==> src/rtl/io_port_bridge_pkg.sv <==
// Shared constants for the core I/O bridge and its FIFOs.
package io_port_bridge_pkg;

    localparam int WORD_WIDTH = 16;
    localparam int FIFO_DEPTH = 4;

endpackage

==> src/rtl/io_fifo.sv <==
// Synchronous FIFO with combinational head read; dout is forced to 0 while empty.
module io_fifo
    import io_port_bridge_pkg::*;
#(
    parameter int WIDTH = WORD_WIDTH,
    parameter int DEPTH = FIFO_DEPTH,
    parameter int PTR_W = $clog2(DEPTH)
) (
    input  logic             clock,
    input  logic             rst,
    input  logic             push,
    input  logic             pop,
    input  logic [WIDTH-1:0] din,
    output logic [WIDTH-1:0] dout,
    output logic [PTR_W:0]   count,
    output logic             full,
    output logic             empty
);

    localparam logic [PTR_W:0] FULL_COUNT = (PTR_W + 1)'(DEPTH);

    logic [WIDTH-1:0] mem_q [DEPTH];
    logic [PTR_W-1:0] wr_ptr_q;
    logic [PTR_W-1:0] rd_ptr_q;
    logic [PTR_W:0]   count_q;
    logic [PTR_W:0]   count_d;
    logic             do_push;
    logic             do_pop;

    assign full    = (count_q == FULL_COUNT);
    assign empty   = (count_q == '0);
    assign do_push = push && !full;
    assign do_pop  = pop && !empty;
    assign count   = count_q;
    assign dout    = empty ? '0 : mem_q[rd_ptr_q];

    always_comb begin
        // NOTE: default assignment first so no path leaves count_d unassigned (no latch).
        count_d = count_q;
        case ({do_push, do_pop})
            2'b10:   count_d = count_q + 1'b1;
            2'b01:   count_d = count_q - 1'b1;
            default: count_d = count_q;
        endcase
    end

    // NOTE: sequential state uses non-blocking assignments so all registers update together.
    always_ff @(posedge clock or posedge rst) begin
        if (rst) begin
            wr_ptr_q <= '0;
            rd_ptr_q <= '0;
            count_q  <= '0;
        end else begin
            if (do_push) wr_ptr_q <= wr_ptr_q + 1'b1;
            if (do_pop)  rd_ptr_q <= rd_ptr_q + 1'b1;
            count_q <= count_d;
        end
    end

    // NOTE: storage is not reset; the empty gate on dout hides stale words after reset.
    always_ff @(posedge clock) begin
        if (do_push) mem_q[wr_ptr_q] <= din;
    end

endmodule

==> src/rtl/io_port_bridge.sv <==
// Core I/O bridge: input FIFO feeds read_in, output FIFO drains write_out, sticky error flags.
module io_port_bridge
    import io_port_bridge_pkg::*;
#(
    parameter int WIDTH = WORD_WIDTH,
    parameter int DEPTH = FIFO_DEPTH,
    parameter int PTR_W = $clog2(DEPTH)
) (
    input  logic             clock,
    input  logic             rst,
    input  logic [WIDTH-1:0] ext_in_data,
    input  logic             ext_in_valid,
    output logic             ext_in_ready,
    output logic [WIDTH-1:0] read_in,
    output logic             in_avail,
    input  logic             cpu_rd,
    input  logic [WIDTH-1:0] write_out,
    input  logic             cpu_wr,
    output logic             cpu_stall,
    output logic [WIDTH-1:0] ext_out_data,
    output logic             ext_out_valid,
    input  logic             ext_out_ready,
    output logic [PTR_W:0]   in_count,
    output logic [PTR_W:0]   out_count,
    output logic             underflow,
    output logic             overflow
);

    logic in_full;
    logic in_empty;
    logic out_full;
    logic out_empty;
    logic underflow_q;
    logic overflow_q;

    assign ext_in_ready  = !in_full;
    assign in_avail      = !in_empty;
    assign cpu_stall     = out_full;
    assign ext_out_valid = !out_empty;
    assign underflow     = underflow_q;
    assign overflow      = overflow_q;

    io_fifo #(.WIDTH(WIDTH), .DEPTH(DEPTH), .PTR_W(PTR_W)) u_in_fifo (
        .clock (clock),
        .rst   (rst),
        .push  (ext_in_valid && ext_in_ready),
        .pop   (cpu_rd && in_avail),
        .din   (ext_in_data),
        .dout  (read_in),
        .count (in_count),
        .full  (in_full),
        .empty (in_empty)
    );

    // A core write while stalled is dropped and only recorded in overflow.
    io_fifo #(.WIDTH(WIDTH), .DEPTH(DEPTH), .PTR_W(PTR_W)) u_out_fifo (
        .clock (clock),
        .rst   (rst),
        .push  (cpu_wr && !cpu_stall),
        .pop   (ext_out_valid && ext_out_ready),
        .din   (write_out),
        .dout  (ext_out_data),
        .count (out_count),
        .full  (out_full),
        .empty (out_empty)
    );

    always_ff @(posedge clock or posedge rst) begin
        if (rst) begin
            underflow_q <= 1'b0;
            overflow_q  <= 1'b0;
        end else begin
            if (cpu_rd && in_empty) underflow_q <= 1'b1;
            if (cpu_wr && out_full) overflow_q  <= 1'b1;
        end
    end

endmodule

==> config.mk <==
export PLATFORM = asap7
export DESIGN_NAME = io_port_bridge
export DESIGN_NICKNAME = d
export VERILOG_FILES = /design/src/rtl/io_port_bridge_pkg.sv /design/src/rtl/io_fifo.sv /design/src/rtl/io_port_bridge.sv
export SDC_FILE = /design/constraint.sdc
export NUM_CORES = 1
export LEC_CHECK = 0
export BUFFER_PORTS_ARGS = -buffer_cell BUFx2_ASAP7_75t_R
export CORE_ASPECT_RATIO = 0.7
export CORE_MARGIN = 1
export CORE_UTILIZATION = 59
export CORNER = WC
export DETAILED_ROUTE_END_ITERATION = 16
export GPL_TIMING_DRIVEN = 0
export HOLD_SLACK_MARGIN = 15.0
export PLACE_DENSITY = 0.79
export RECOVER_POWER = 100
export SYNTH_ARGS = -nofsm -noshare
export SYNTH_HDL_FRONTEND = slang
export SYNTH_HIERARCHICAL = 1
export SYNTH_MINIMUM_KEEP_SIZE = 0
export SYNTH_SLANG_ARGS = --single-unit
==> constraint.sdc <==
# times in ps, capacitances in fF
create_clock -name clock -period 676 [get_ports clock]
set_clock_uncertainty 15 [all_clocks]
set_input_delay 202.8 -clock clock [delete_from_list [all_inputs] [get_ports clock]]
set_output_delay 202.8 -clock clock [all_outputs]
set_load 0.5 [all_outputs]
Word-level counts from Yosys, hierarchy flattened
Memories as Yosys holds them, arrays and structs flattened.
Index checks and enable logic that the tools add are counted.
{"block": "totals", "reg_bits": 16, "ram_bits": 128, "input_bits": 38, "out_inout_bits": 44, "wordCells": 50, "mem_count": 2}
{"memory": "u_in_fifo.mem_q", "words": 4, "word_bits": 16, "rd": 1, "rd_clocked_by_memory_dff": 0, "wr": 1, "line_no": "io_fifo.sv:22", "text": "logic [WIDTH-1:0] mem_q [DEPTH];"}
{"memory": "u_out_fifo.mem_q", "words": 4, "word_bits": 16, "rd": 1, "rd_clocked_by_memory_dff": 0, "wr": 1, "line_no": "io_fifo.sv:22"}
{"block": "op_classes", "add_sub_neg": 8, "n_eq_ne": 6, "n_mux": 8, "n_reduce_logical": 18}
{"op": "two-way mux 16 bit", "n": 2}
{"op": "case mux 3 bit (2 select lines)", "n": 2}
{"op": "logical AND 1 bit", "n": 10}
{"op": "adder 2 x 1 -> 2 bit (second input constant)", "n": 4}
{"op": "adder 3 x 1 -> 3 bit (second input constant)", "n": 2}
{"op": "== test 3 bit (second input constant)", "n": 2}
{"op": "logical NOT 3 bit", "n": 2}
{"op": "subtractor 3 x 1 -> 3 bit (second input constant)", "n": 2}
{"op": "== test 2 x 1 -> 1 bit (second input constant)", "n": 2}
{"op": "== test 2 bit (second input constant)", "n": 2}
{"op": "logical NOT 1 bit", "n": 4}
{"op": "two-way mux 1 bit", "n": 4}
{"op": "nonzero test 2 bit", "n": 2}

Logic depth before layout (Yosys ltp)
Gate-level depths: netlist of the first run.
{"block": "depth", "word_depth": 6, "mapped_depth": 10, "ltp_nobuf": 8}

Cells and area by module
The synthesis of the first run kept the hierarchy.
{"mod": "io_fifo", "n_inst": 2, "cells_each": 379, "area_each_um2": 49.310, "seq_area_each_um2": 21.316}
{"mod": "io_port_bridge", "n_inst": 1, "cells_each": 16, "area_each_um2": 1.808, "seq_area_each_um2": 0.758}

Least setup slack after synthesis of the first run
Ideal clock, no wire load.
{"block": "synth_timing", "path_kind": "reg-to-output", "from": "reg u_in_fifo.count_q[0] (netlist: u_in_fifo/count[0])", "to": "out in_avail", "arrival_ps": 322.0, "required_time_ps": 458.2, "setup_slack_ps": 136.2, "stages_incl_launch_ff": 6, "n_path_buf": 1, "path_cell_list": "DFFASRHQNx1 AND2x2 NAND2x1 BUFx3 INVx1 INVx3"}
{"block": "synth_between", "elab_chain_len": 2}
{"item": "from (decl)", "line_no": "io_fifo.sv:25", "text": "logic [PTR_W:0] count_q;"}
{"item": "from (signal assigned)", "line_no": "io_fifo.sv:56", "text": "count_q <= count_d;"}
{"item": "logical NOT 3 bit", "line_no": "io_fifo.sv:31", "text": "assign empty = (count_q == '0);"}
{"item": "via in_empty", "line_no": "io_port_bridge.sv:30", "text": "logic in_empty;"}
{"item": "logical NOT 1 bit", "line_no": "io_port_bridge.sv:37", "text": "assign in_avail = !in_empty;"}
{"item": "to (decl)", "line_no": "io_port_bridge.sv:15", "text": "output logic in_avail,"}
The timed path passes the listed nets, and every way through them passes these cells.

Final worst setup path of the first run
{"block": "layout_timing", "from": "reg u_out_fifo.rd_ptr_q[1]", "to": "out ext_out_data[14]"}
{"block": "layout_between", "elab_chain_len": 2}
{"item": "from (decl)", "line_no": "io_fifo.sv:24", "text": "logic [PTR_W-1:0] rd_ptr_q;"}
{"item": "from (signal assigned)", "line_no": "io_fifo.sv:55", "text": "if (do_pop) rd_ptr_q <= rd_ptr_q + 1'b1;"}
{"item": "memory (4 x 16 bit)"}
{"item": "two-way mux 16 bit", "line_no": "io_fifo.sv:35", "text": "assign dout = empty ? '0 : mem_q[rd_ptr_q];"}
{"item": "to (decl)", "line_no": "io_port_bridge.sv:20", "text": "output logic [WIDTH-1:0] ext_out_data,"}
Every way passes these cells.

==> flow_summary.yaml, run 1 <==
finish:
  num-fill-cells: 893
  nets: 936
  area_growth_pct: 14.9
  drive_gt1_frac: 0.437
  antenna_cells: 0
synth:
  ys.warnings.count: 34
  synth_compound_area_frac: 0.260
  yosys.area.top_type: "DFFHQNx1"
  ys_seq_elements: 144
  yosys.area_share.adder: 0
  synth_comb_area_leader: "compound AO/OA/AOI/OAI gates"
  synth_most_common_cell: "NAND2x1"
  yosys.area.top_type_share: 0.372
  synth_area_leaders: "DFFHQNx1, NAND2x1, OA21x2"
  yosysSeqAreaShare: 0.432
  synth_flop_cell: "DFFHQNx1"
  syn_inst: 774
  synthDistinctLibCells: 28
  synth_simple_gate_area_frac: 0.199
  synth.avg_cell_area_um2: 0.130
  ys_async_sr_fraction: 0.111
  ys_top_cells_by_count: "NAND2x1, DFFHQNx1, OA21x2"
  synth_xor_area_frac: 0.0163
  synth_area_um2: 100
routing:
  wl_m2_um: 838
  drt_iter0_drc: 97
  dr_wl_m4_um: 314
  vias: 7328
  antenna_left: 0
  dr.pass1.iters: 3
  dr_wl_m3_um: 970
  wirelength_um: 2170
  drcViolationCount: 0
  routedWlPerCell_um: 2.19
  vias_per_cell: 7.39
clock_tree:
  cts_tree: "built"
  clock_latency_ps: 126
  cts_made_buffers: 17
  cts_buffer_depth: 2
  h-tree-depth: 4
  cts-root-buf: "BUFx4"
  clk_pin_slew_ps: 25
  cts_hold_buffers: 0
  clock_sinks: 144
floorplanning:
  die_x_um: 17.6
  num_rows: 40
  ioPinCount: 82
  start_util: 0.598
  die_y_um: 12.9
  die_area_um2: 227
  core-area_um2: 168
power:
  cellLeakagePower_nw: 1300
  clkPwrFrac: 0.152
  fin_total_pwr_mw: 1.27
  p_per_area_nw_per_um2: 11000
  ir_drop_mv: 5.31
  switching_share: 0.341
  p_seq_frac: 0.348
  comb_power_share: 0.500
  power.internal_mw: 0.836
  power.switching_mw: 0.433
setup_path:
  crit_path_end_kind: "primary output"
  reg2reg_slack_ps: 63
  r2r_start: "u_out_fifo/count[2]"
  cp-start-kind: "flop"
  path_class: "reg -> out"
  rr_worst_depth: 10
  cp_data_required_time_ps: 458
  crit_path_max_fanout: 10
  r2r-end: "u_out_fifo/mem_q[1][2]"
  cp.arrival_ps: 450
timing:
  rsz0062_at_grt: "yes"
  hold_viol: 0
  timing.final.crit_period_ps: 668
  maxSlewHeadroom: 0.682
  slew_viol_final: 0
  holdWs_ps: 68.9
  setup_viol: 0
  clock.fmax_mhz: 1500
  tightest_slew_ps: 102
  fin_crit_sh: 0.988
grt:
  m3_usage: 0.215
  use_m4: 0.0444
  grt_pass1_vias: 6865
  grtUsagem2: 0.299
  grt_most_used_layer: "M2"
  grt.total_usage: 0.118
  grt-ovfl-total: 0
  grt_pass1_wl_um: 3370
  grt_max_degree: 17
place:
  post-dp-hpwl_um: 1560
  port_buffers: 81
  place.gp.congestion: 0.574
run:
  cap_violations: 0
worst_hold_path:
  hold_class: "in -> async"
run_status:
  status: "finished clean"
[worst max-delay path by stage]
stage / from / to / slack (ps)
6_report: u_out_fifo/rd_ptr_q[1] / ext_out_data[14] / 8
3_5_place_dp: u_in_fifo/count[0] / in_avail / 60
5_1_grt: u_out_fifo/rd_ptr_q[1] / ext_out_data[14] / -6
4_1_cts: u_out_fifo/rd_ptr_q[1] / ext_out_data[12] / 0.1
3_3_place_gp: u_in_fifo/count[0] / in_avail / 58
2_1_floorplan: u_in_fifo/count[0] / in_avail / 136
[metal layers]
layer	vias to the layer above	part of all wire
M1	2781	-
M5	0	0.023
M7	-	0
M3	533	0.45
M6	0	0
M2	3948	0.39
M4	66	0.14
[logic make-up (layout without fill, tap and decap cells)]
kind of cell	count (synthesis)	after routing
AO/OA/AOI/OAI	248	248
buffers and inverters	143	267
XOR/XNOR	10	10
AND/OR/NAND/NOR	226	226
other	3	16
flip-flops	144	144
[through the flow]
step	setup slack, ps	cell area [um^2]	TNS (ps)	std cells	utilization
after global placement	57.6	109	0	948	0.650
after global routing	-5.71	115	-41.3	991	0.687
after floorplan	136	101	0	787	-
final	7.87	115	0	991	0.687
after CTS	0.0962	116	0	987	0.690
after detailed placement	60.1	109	0	948	0.650
[layout by cell type, fill, tap and decap left out]
cell | netlist | final
NAND2x1 | 134 | 134
DFFHQNx1 | 128 | 128
BUFx2 | 22 | 125
OA21x2 | 98 | 98
INVx1 | 84 | 85
OA211x2 | 70 | 70
AO21x1 | 48 | 48
AND3x1 | 38 | 38
NOR2x1 | 38 | 38
AO21x2 | 22 | 22
BUFx10 | 0 | 17
DFFASRHQNx1 | 16 | 16
TIEHIx1 | 3 | 16
BUFx3 | 16 | 9
BUFx6f | 12 | 9
AND2x2 | 8 | 8
INVx3 | 5 | 7
INVx5 | 0 | 7
XNOR2x2 | 6 | 6
NAND2x2 | 4 | 4
OAI21x1 | 4 | 4
CKINVDCx5p33 | 0 | 2
BUFx4f | 2 | 2
OR3x1 | 2 | 2
OR2x2 | 2 | 2
OA222x2 | 2 | 2
XNOR2x1 | 2 | 2
AOI21x1 | 2 | 2
XOR2x2 | 2 | 2
INVx2 | 2 | 2
AO211x2 | 2 | 2
BUFx4 | 0 | 1
BUFx24 | 0 | 1
[power by group through the flow]
stage	logic (mW)	registers, mW	clock network [mW]
after global routing	0.664	0.447	0.202
after global placement	0.606	0.452	0
after CTS	0.637	0.441	0.194
after floorplan	0.493	0.446	0
final	0.635	0.442	0.194
after detailed placement	0.616	0.454	0
[worst max-delay path, stage by stage (launching register included)]
cell,delay [ps]
DFFASRHQNx1,111
BUFx3,44
BUFx3,39
OA211x2,63
OA21x2,39
BUFx2,28
[final cells by class]
cell class,instances,area (um^2),area share
Multi-Input combinational cell,484,47.8,0.414
Inverter,91,4.13,0.0358
Tie cell,16,0.700,0.00607
Clock inverter,12,1.57,0.0137
Buffer,52,4.59,0.0398
Tap cell,80,2.33,0.0202
Clock buffer,20,4.13,0.0358
Timing Repair Buffer,92,6.74,0.0584
Sequential cell,144,43.4,0.376
[registers in the layout, indices dropped and copies added (netlist names)]
register and count:
u_in_fifo/mem_q 64, u_out_fifo/mem_q 64, u_in_fifo/count 3, u_out_fifo/count 3, u_in_fifo/rd_ptr_q 2, u_in_fifo/wr_ptr_q 2, u_out_fifo/rd_ptr_q 2, u_out_fifo/wr_ptr_q 2
overflow 1, underflow 1
[what timing repair did]
action / CTS / global route
setup endpoints to repair: 34 / 34
hold endpoints to repair: 0 / 0
resized for setup: 14 / 14
setup buffers: 7 / 4
pin swaps: 0 / 1
No activity file was read; power rests on OpenSTA's default activity.
==> run 2, diff against run 1 <==
--- a/config.mk
+++ b/config.mk
@@ -14,7 +14,7 @@
 export GPL_TIMING_DRIVEN = 0
 export HOLD_SLACK_MARGIN = 15.0
 export PLACE_DENSITY = 0.79
-export RECOVER_POWER = 100
+export RECOVER_POWER = 50
 export SYNTH_ARGS = -nofsm -noshare
 export SYNTH_HDL_FRONTEND = slang
 export SYNTH_HIERARCHICAL = 1
==> run 2 against run 1 <==
Effect of this change:
- final area grew 0.34%
- total power grew 0.31%
- sequential power is essentially flat
==> flow_summary.yaml, run 2 (synthesized netlist as in run 1, its figures left out) <==
finish:
  reg_top3: "u_in_fifo/mem_q (64), u_out_fifo/mem_q (64)"
  drive_gt1_frac: 0.437
  antenna_cells: 0
  finish.utilization: 0.689
  instances_no_fill: 991
  final_cell_mix: "NAND2x1, DFFHQNx1, BUFx2"
  area_growth_pct: 15.2
  final_common_cell: "NAND2x1"
  nets: 936
grt:
  grt-ovfl-total: 0
  grt.total_usage: 0.118
  grt_max_degree: 17
  grt_pass1_wl_um: 3370
  grt_pass1_vias: 6865
setup_path:
  crit_path_max_fanout: 7
  critical-path-top-delay-family: "buffers and inverters"
  crit_chain: "BUFx3 -> BUFx2 -> OA211x2 -> OA21x2 -> BUFx2"
  cp-start-kind: "flop"
  rr_worst_depth: 10
  r2r-end: "u_in_fifo/mem_q[1][3]"
  cp.arrival_ps: 451
  cp_slowest_stage_delay_ps: 110
  r2r_start: "u_in_fifo/count[2]"
  critical_path.most_common_cell: "BUFx2"
  cp_data_required_time_ps: 458
  reg2reg_slack_ps: 87
  cpMaxStageDelayCell: "DFFASRHQNx1"
  path_buf_inv: 3
  crit_path_end_kind: "primary output"
  path_class: "reg -> out"
power:
  p_per_area_nw_per_um2: 11000
  ir_drop_mv: 5.33
  cellLeakagePower_nw: 1310
timing:
  fin_crit_sh: 0.989
  rsz0062_at_grt: "yes"
  slew_viol_final: 0
  finalSetupTns_ps: 0
  setup_viol: 0
  tightest_slew_ps: 108
  hold_viol: 0
  clock.fmax_mhz: 1500
  timing.final.crit_period_ps: 669
  maxSlewHeadroom: 0.661
routing:
  antenna_left: 0
  drt_iter0_drc: 82
  routedWlPerCell_um: 2.19
  drcViolationCount: 0
  vias_per_cell: 7.39
  vias: 7319
  dr.pass1.iters: 3
  wirelength_um: 2180
clock_tree:
  clk_pin_slew_ps: 25
  cts-root-buf: "BUFx4"
  cts_hold_buffers: 0
  cts_tree: "built"
  h-tree-depth: 4
  clock_latency_ps: 126
  cts_buffer_depth: 2
  cts_made_buffers: 17
  clock_sinks: 144
floorplanning:
  start_util: 0.598
  die_x_um: 17.6
  die_y_um: 12.9
  core-area_um2: 168
  die_area_um2: 227
  ioPinCount: 82
  num_rows: 40
place:
  place.gp.congestion: 0.574
  port_buffers: 81
  post-dp-hpwl_um: 1560
  dp_cells: 948
run_status:
  status: "finished clean"
run:
  cap_violations: 0
worst_hold_path:
  hold_class: "in -> async"
[run 2: changes by cell type in the layout (fill, tap and decap cells not counted)]
cell	before	now
BUFx2	125	118
BUFx3	9	11
BUFx6f	9	14
[run 2: layer usage]
layer  global-route usage  wire length [um]  vias to the layer above
M1                      -                 -                     2781
M2                  0.299               842                     3931
M3                  0.215               974                      539
M4                 0.0444               310                       68
M5                 0.0268                48                        0
M6                      0                 0                        0
M7                      0                 0                        -
[run 2: how the worst max path moves through the flow]
stage,startpoint,to,slack [ps],depth (start not counted)
global route,u_out_fifo/rd_ptr_q[1],ext_out_data[14],-6,5
CTS,u_out_fifo/rd_ptr_q[1],ext_out_data[12],0.1,5
global placement,u_in_fifo/count[0],in_avail,58,6
floorplan,u_in_fifo/count[0],in_avail,136,5
finish,u_out_fifo/rd_ptr_q[1],ext_out_data[15],7,5
detailed placement,u_in_fifo/count[0],in_avail,60,6
[run 2: what timing repair did]
action                                 in CTS  in global routing
endpoints found under the hold margin       0                  0
setup buffers                               7                  4
pin swaps                                   0                  1
setup endpoints to repair                  34                 34
gates resized for setup                    14                 14
[run 2: where the power goes]
part           internal, mW  switching [mW]
combinational         0.354           0.284
clock                 0.108          0.0853
sequential            0.378          0.0637
total                 0.840           0.433
[run 2: area by class of cell]
type	instances	area, um^2
tie cells	16	0.700
well taps	80	2.33
clock buffers	20	4.13
flip-flops and latches	144	43.4
plain buffers	52	4.99
clock inverters	12	1.57
fillers	889	52.2
repair buffers	92	6.74
inverters	91	4.13
multi-input cells	484	47.8
[run 2: through the flow]
stage	cell area, um^2	setup WS, ps	total power [mW]	hold slack [ps]
2_1_floorplan	101	136	0.939	79.6
3_3_place_gp	109	57.6	1.06	81.8
3_5_place_dp	109	60.1	1.07	81.7
4_1_cts	116	0.0962	1.27	66.8
5_1_grt	116	-5.71	1.32	63.8
6_report	116	7.18	1.27	68.8
==> run 3, diff against run 2 <==
--- a/config.mk
+++ b/config.mk
@@ -5,6 +5,7 @@
 export SDC_FILE = /design/constraint.sdc
 export NUM_CORES = 1
 export LEC_CHECK = 0
+export ABC_AREA = 1
 export BUFFER_PORTS_ARGS = -buffer_cell BUFx2_ASAP7_75t_R
 export CORE_ASPECT_RATIO = 0.7
 export CORE_MARGIN = 1
@@ -15,6 +16,7 @@
 export HOLD_SLACK_MARGIN = 15.0
 export PLACE_DENSITY = 0.79
 export RECOVER_POWER = 50
+export SKIP_CTS_REPAIR_TIMING = 1
 export SYNTH_ARGS = -nofsm -noshare
 export SYNTH_HDL_FRONTEND = slang
 export SYNTH_HIERARCHICAL = 1
==> run 3 against run 2 <==
Effect of this change:
- area after synthesis shrank 1.6%
- largest cell class unchanged
- synthesized cell count fell by 3.4%
- sequential power is 2% higher
- first-iteration DRC count is 70% higher
- clock power decreased by 2%
- utilization grew 2.0 points
- sequential share of layout area increased by 0.26 points
- total power rose by 3.5%
- hold slack lost 6.8 ps
- flip-flop and latch count stayed put
- global-route usage is essentially flat
==> flow_summary.yaml, run 3 <==
floorplanning:
  num_rows: 39
  die_area_um2: 224
  start_util: 0.610
  die_y_um: 12.8
  die_x_um: 17.5
  core-area_um2: 162
  ioPinCount: 82
finish:
  final_common_cell: "AO21x1"
  num-fill-cells: 781
  nets: 916
  antenna_cells: 0
  area_growth_pct: 16.3
  final_cell_mix: "AO21x1, DFFHQNx1, BUFx2"
  instances_no_fill: 969
  final_cell_area_um2: 115
  drive_gt1_frac: 0.241
  finish.utilization: 0.709
  reg_top3: "u_in_fifo/mem_q (64), u_out_fifo/mem_q (64)"
timing:
  finalSetupTns_ps: 0
  setup_viol: 0
  clock.fmax_mhz: 1500
  fin_crit_sh: 0.988
  hold_viol: 0
  final.setup.worst_slack_ps: 8.09
  rsz0062_at_grt: "yes"
  maxSlewHeadroom: 0.545
  tightest_slew_ps: 145
  holdWs_ps: 62.0
  timing.final.crit_period_ps: 668
  slew_viol_final: 0
routing:
  vias_per_cell: 7.58
  vias: 7346
  routedWlPerCell_um: 2.23
  dr_wl_m3_um: 930
  wirelength_um: 2160
  wl_m2_um: 863
  dr.max_layer_used: "M5"
  drcViolationCount: 0
  antenna_left: 0
  dr_wl_m4_um: 321
  dr.pass1.iters: 3
  drt_iter0_drc: 139
place:
  place.gp.congestion: 0.582
  dp_cells: 920
  dpl_worst_slack_ps: 29.6
  place_area_um2: 108
  port_buffers: 81
  post-dp-hpwl_um: 1580
clock_tree:
  h-tree-depth: 4
  cts-root-buf: "BUFx4"
  cts_buffer_depth: 2
  clock_latency_ps: 124
  cts_made_buffers: 17
  clock_sinks: 144
  clk_pin_slew_ps: 23
  cts_tree: "built"
power:
  p_per_area_nw_per_um2: 11500
  ir_drop_mv: 5.00
  fin_total_pwr_mw: 1.32
  cellLeakagePower_nw: 1260
setup_path:
  cpMaxStageDelayCell: "DFFASRHQNx1"
  path_class: "reg -> out"
  critical-path-top-delay-family: "buffers and inverters"
  critical_path.most_common_cell: "AO21x1"
  crit_path_max_fanout: 10
  cp-start-kind: "flop"
  cp_slowest_stage_delay_ps: 90
  crit_path_end_kind: "primary output"
  cp.arrival_ps: 450
  crit_chain: "BUFx6f -> INVx3 -> BUFx3 -> AO21x1 -> AO21x1 -> AOI21x1 -> BUFx2"
  cp_data_required_time_ps: 458
  path_buf_inv: 4
synth:
  synthDistinctLibCells: 19
  ys_top_cells_by_count: "AO21x1, DFFHQNx1, OAI21x1"
  ys.warnings.count: 34
  yosys.area.top_type_share: 0.378
  ys_async_sr_fraction: 0.111
  synth_flop_cell: "DFFHQNx1"
  synth_area_leaders: "DFFHQNx1, AO21x1, OAI21x1"
  synth_area_um2: 98.8
  yosysSeqAreaShare: 0.439
  synth.avg_cell_area_um2: 0.132
  syn_inst: 748
  synth_most_common_cell: "AO21x1"
  yosys.area.top_type: "DFFHQNx1"
  ys_seq_elements: 144
grt:
  grt_max_degree: 17
  grt_pass1_vias: 6564
  grt.total_usage: 0.118
  grt-ovfl-total: 0
  grt_pass1_wl_um: 3340
run_status:
  status: "finished clean"
run:
  cap_violations: 0
worst_hold_path:
  hold_class: "reg -> reg"
run 3: logic make-up (layout without fill, tap and decap cells):
group | after synthesis | after routing | share of synthesized area
compound gates | 394 | 394 | 0.391
flops | 144 | 144 | 0.439
buf+inv | 111 | 241 | 0.0696
simple gates | 84 | 84 | 0.0797
xor+xnor | 12 | 12 | 0.0195
other cells | 3 | 16 | 0.00133
run 3: area by class of cell:
| type | count | area [um^2] | share of cell area |
|---|---|---|---|
| Clock buffer | 25 | 4.67 | 0.0406 |
| Sequential cell | 144 | 43.4 | 0.377 |
| Tie cell | 16 | 0.700 | 0.00609 |
| Multi-Input combinational cell | 490 | 48.4 | 0.421 |
| Tap cell | 78 | 2.27 | 0.0198 |
| Inverter | 63 | 3.02 | 0.0263 |
| Timing Repair Buffer | 98 | 7.29 | 0.0634 |
| Clock inverter | 7 | 0.539 | 0.00469 |
| Buffer | 48 | 4.67 | 0.0406 |
run 3: metal layers:
| metal | vias to the layer above | global-route usage |
|---|---|---|
| M3 | 591 | 0.204 |
| M4 | 56 | 0.0392 |
| M6 | 0 | 0 |
| M2 | 3914 | 0.312 |
| M7 | - | 0 |
| M5 | 0 | 0.0265 |
| M1 | 2785 | - |
run 3: power breakdown:
| group | internal (mW) | total (mW) | switching, mW |
|---|---|---|---|
| Sequential | 0.389 | 0.449 | 0.0588 |
| Clock | 0.113 | 0.190 | 0.0769 |
| Combinational | 0.338 | 0.681 | 0.342 |
run 3: final timing paths:
check / startpoint / to / slack [ps] / cells after the start
max: u_in_fifo/rd_ptr_q[0] / read_in[7] / 8 / 7
min: u_in_fifo/mem_q[3][15] / u_in_fifo/mem_q[3][15] / 62 / 1
max reg2reg: u_out_fifo/count[1] / u_out_fifo/mem_q[3][10] / 80 / 9
min reg2reg: u_in_fifo/mem_q[3][15] / u_in_fifo/mem_q[3][15] / 62 / 1
max in group asynchronous: rst / u_in_fifo/count[2] / 518 / 2
min in group asynchronous: rst / underflow / 73 / 2
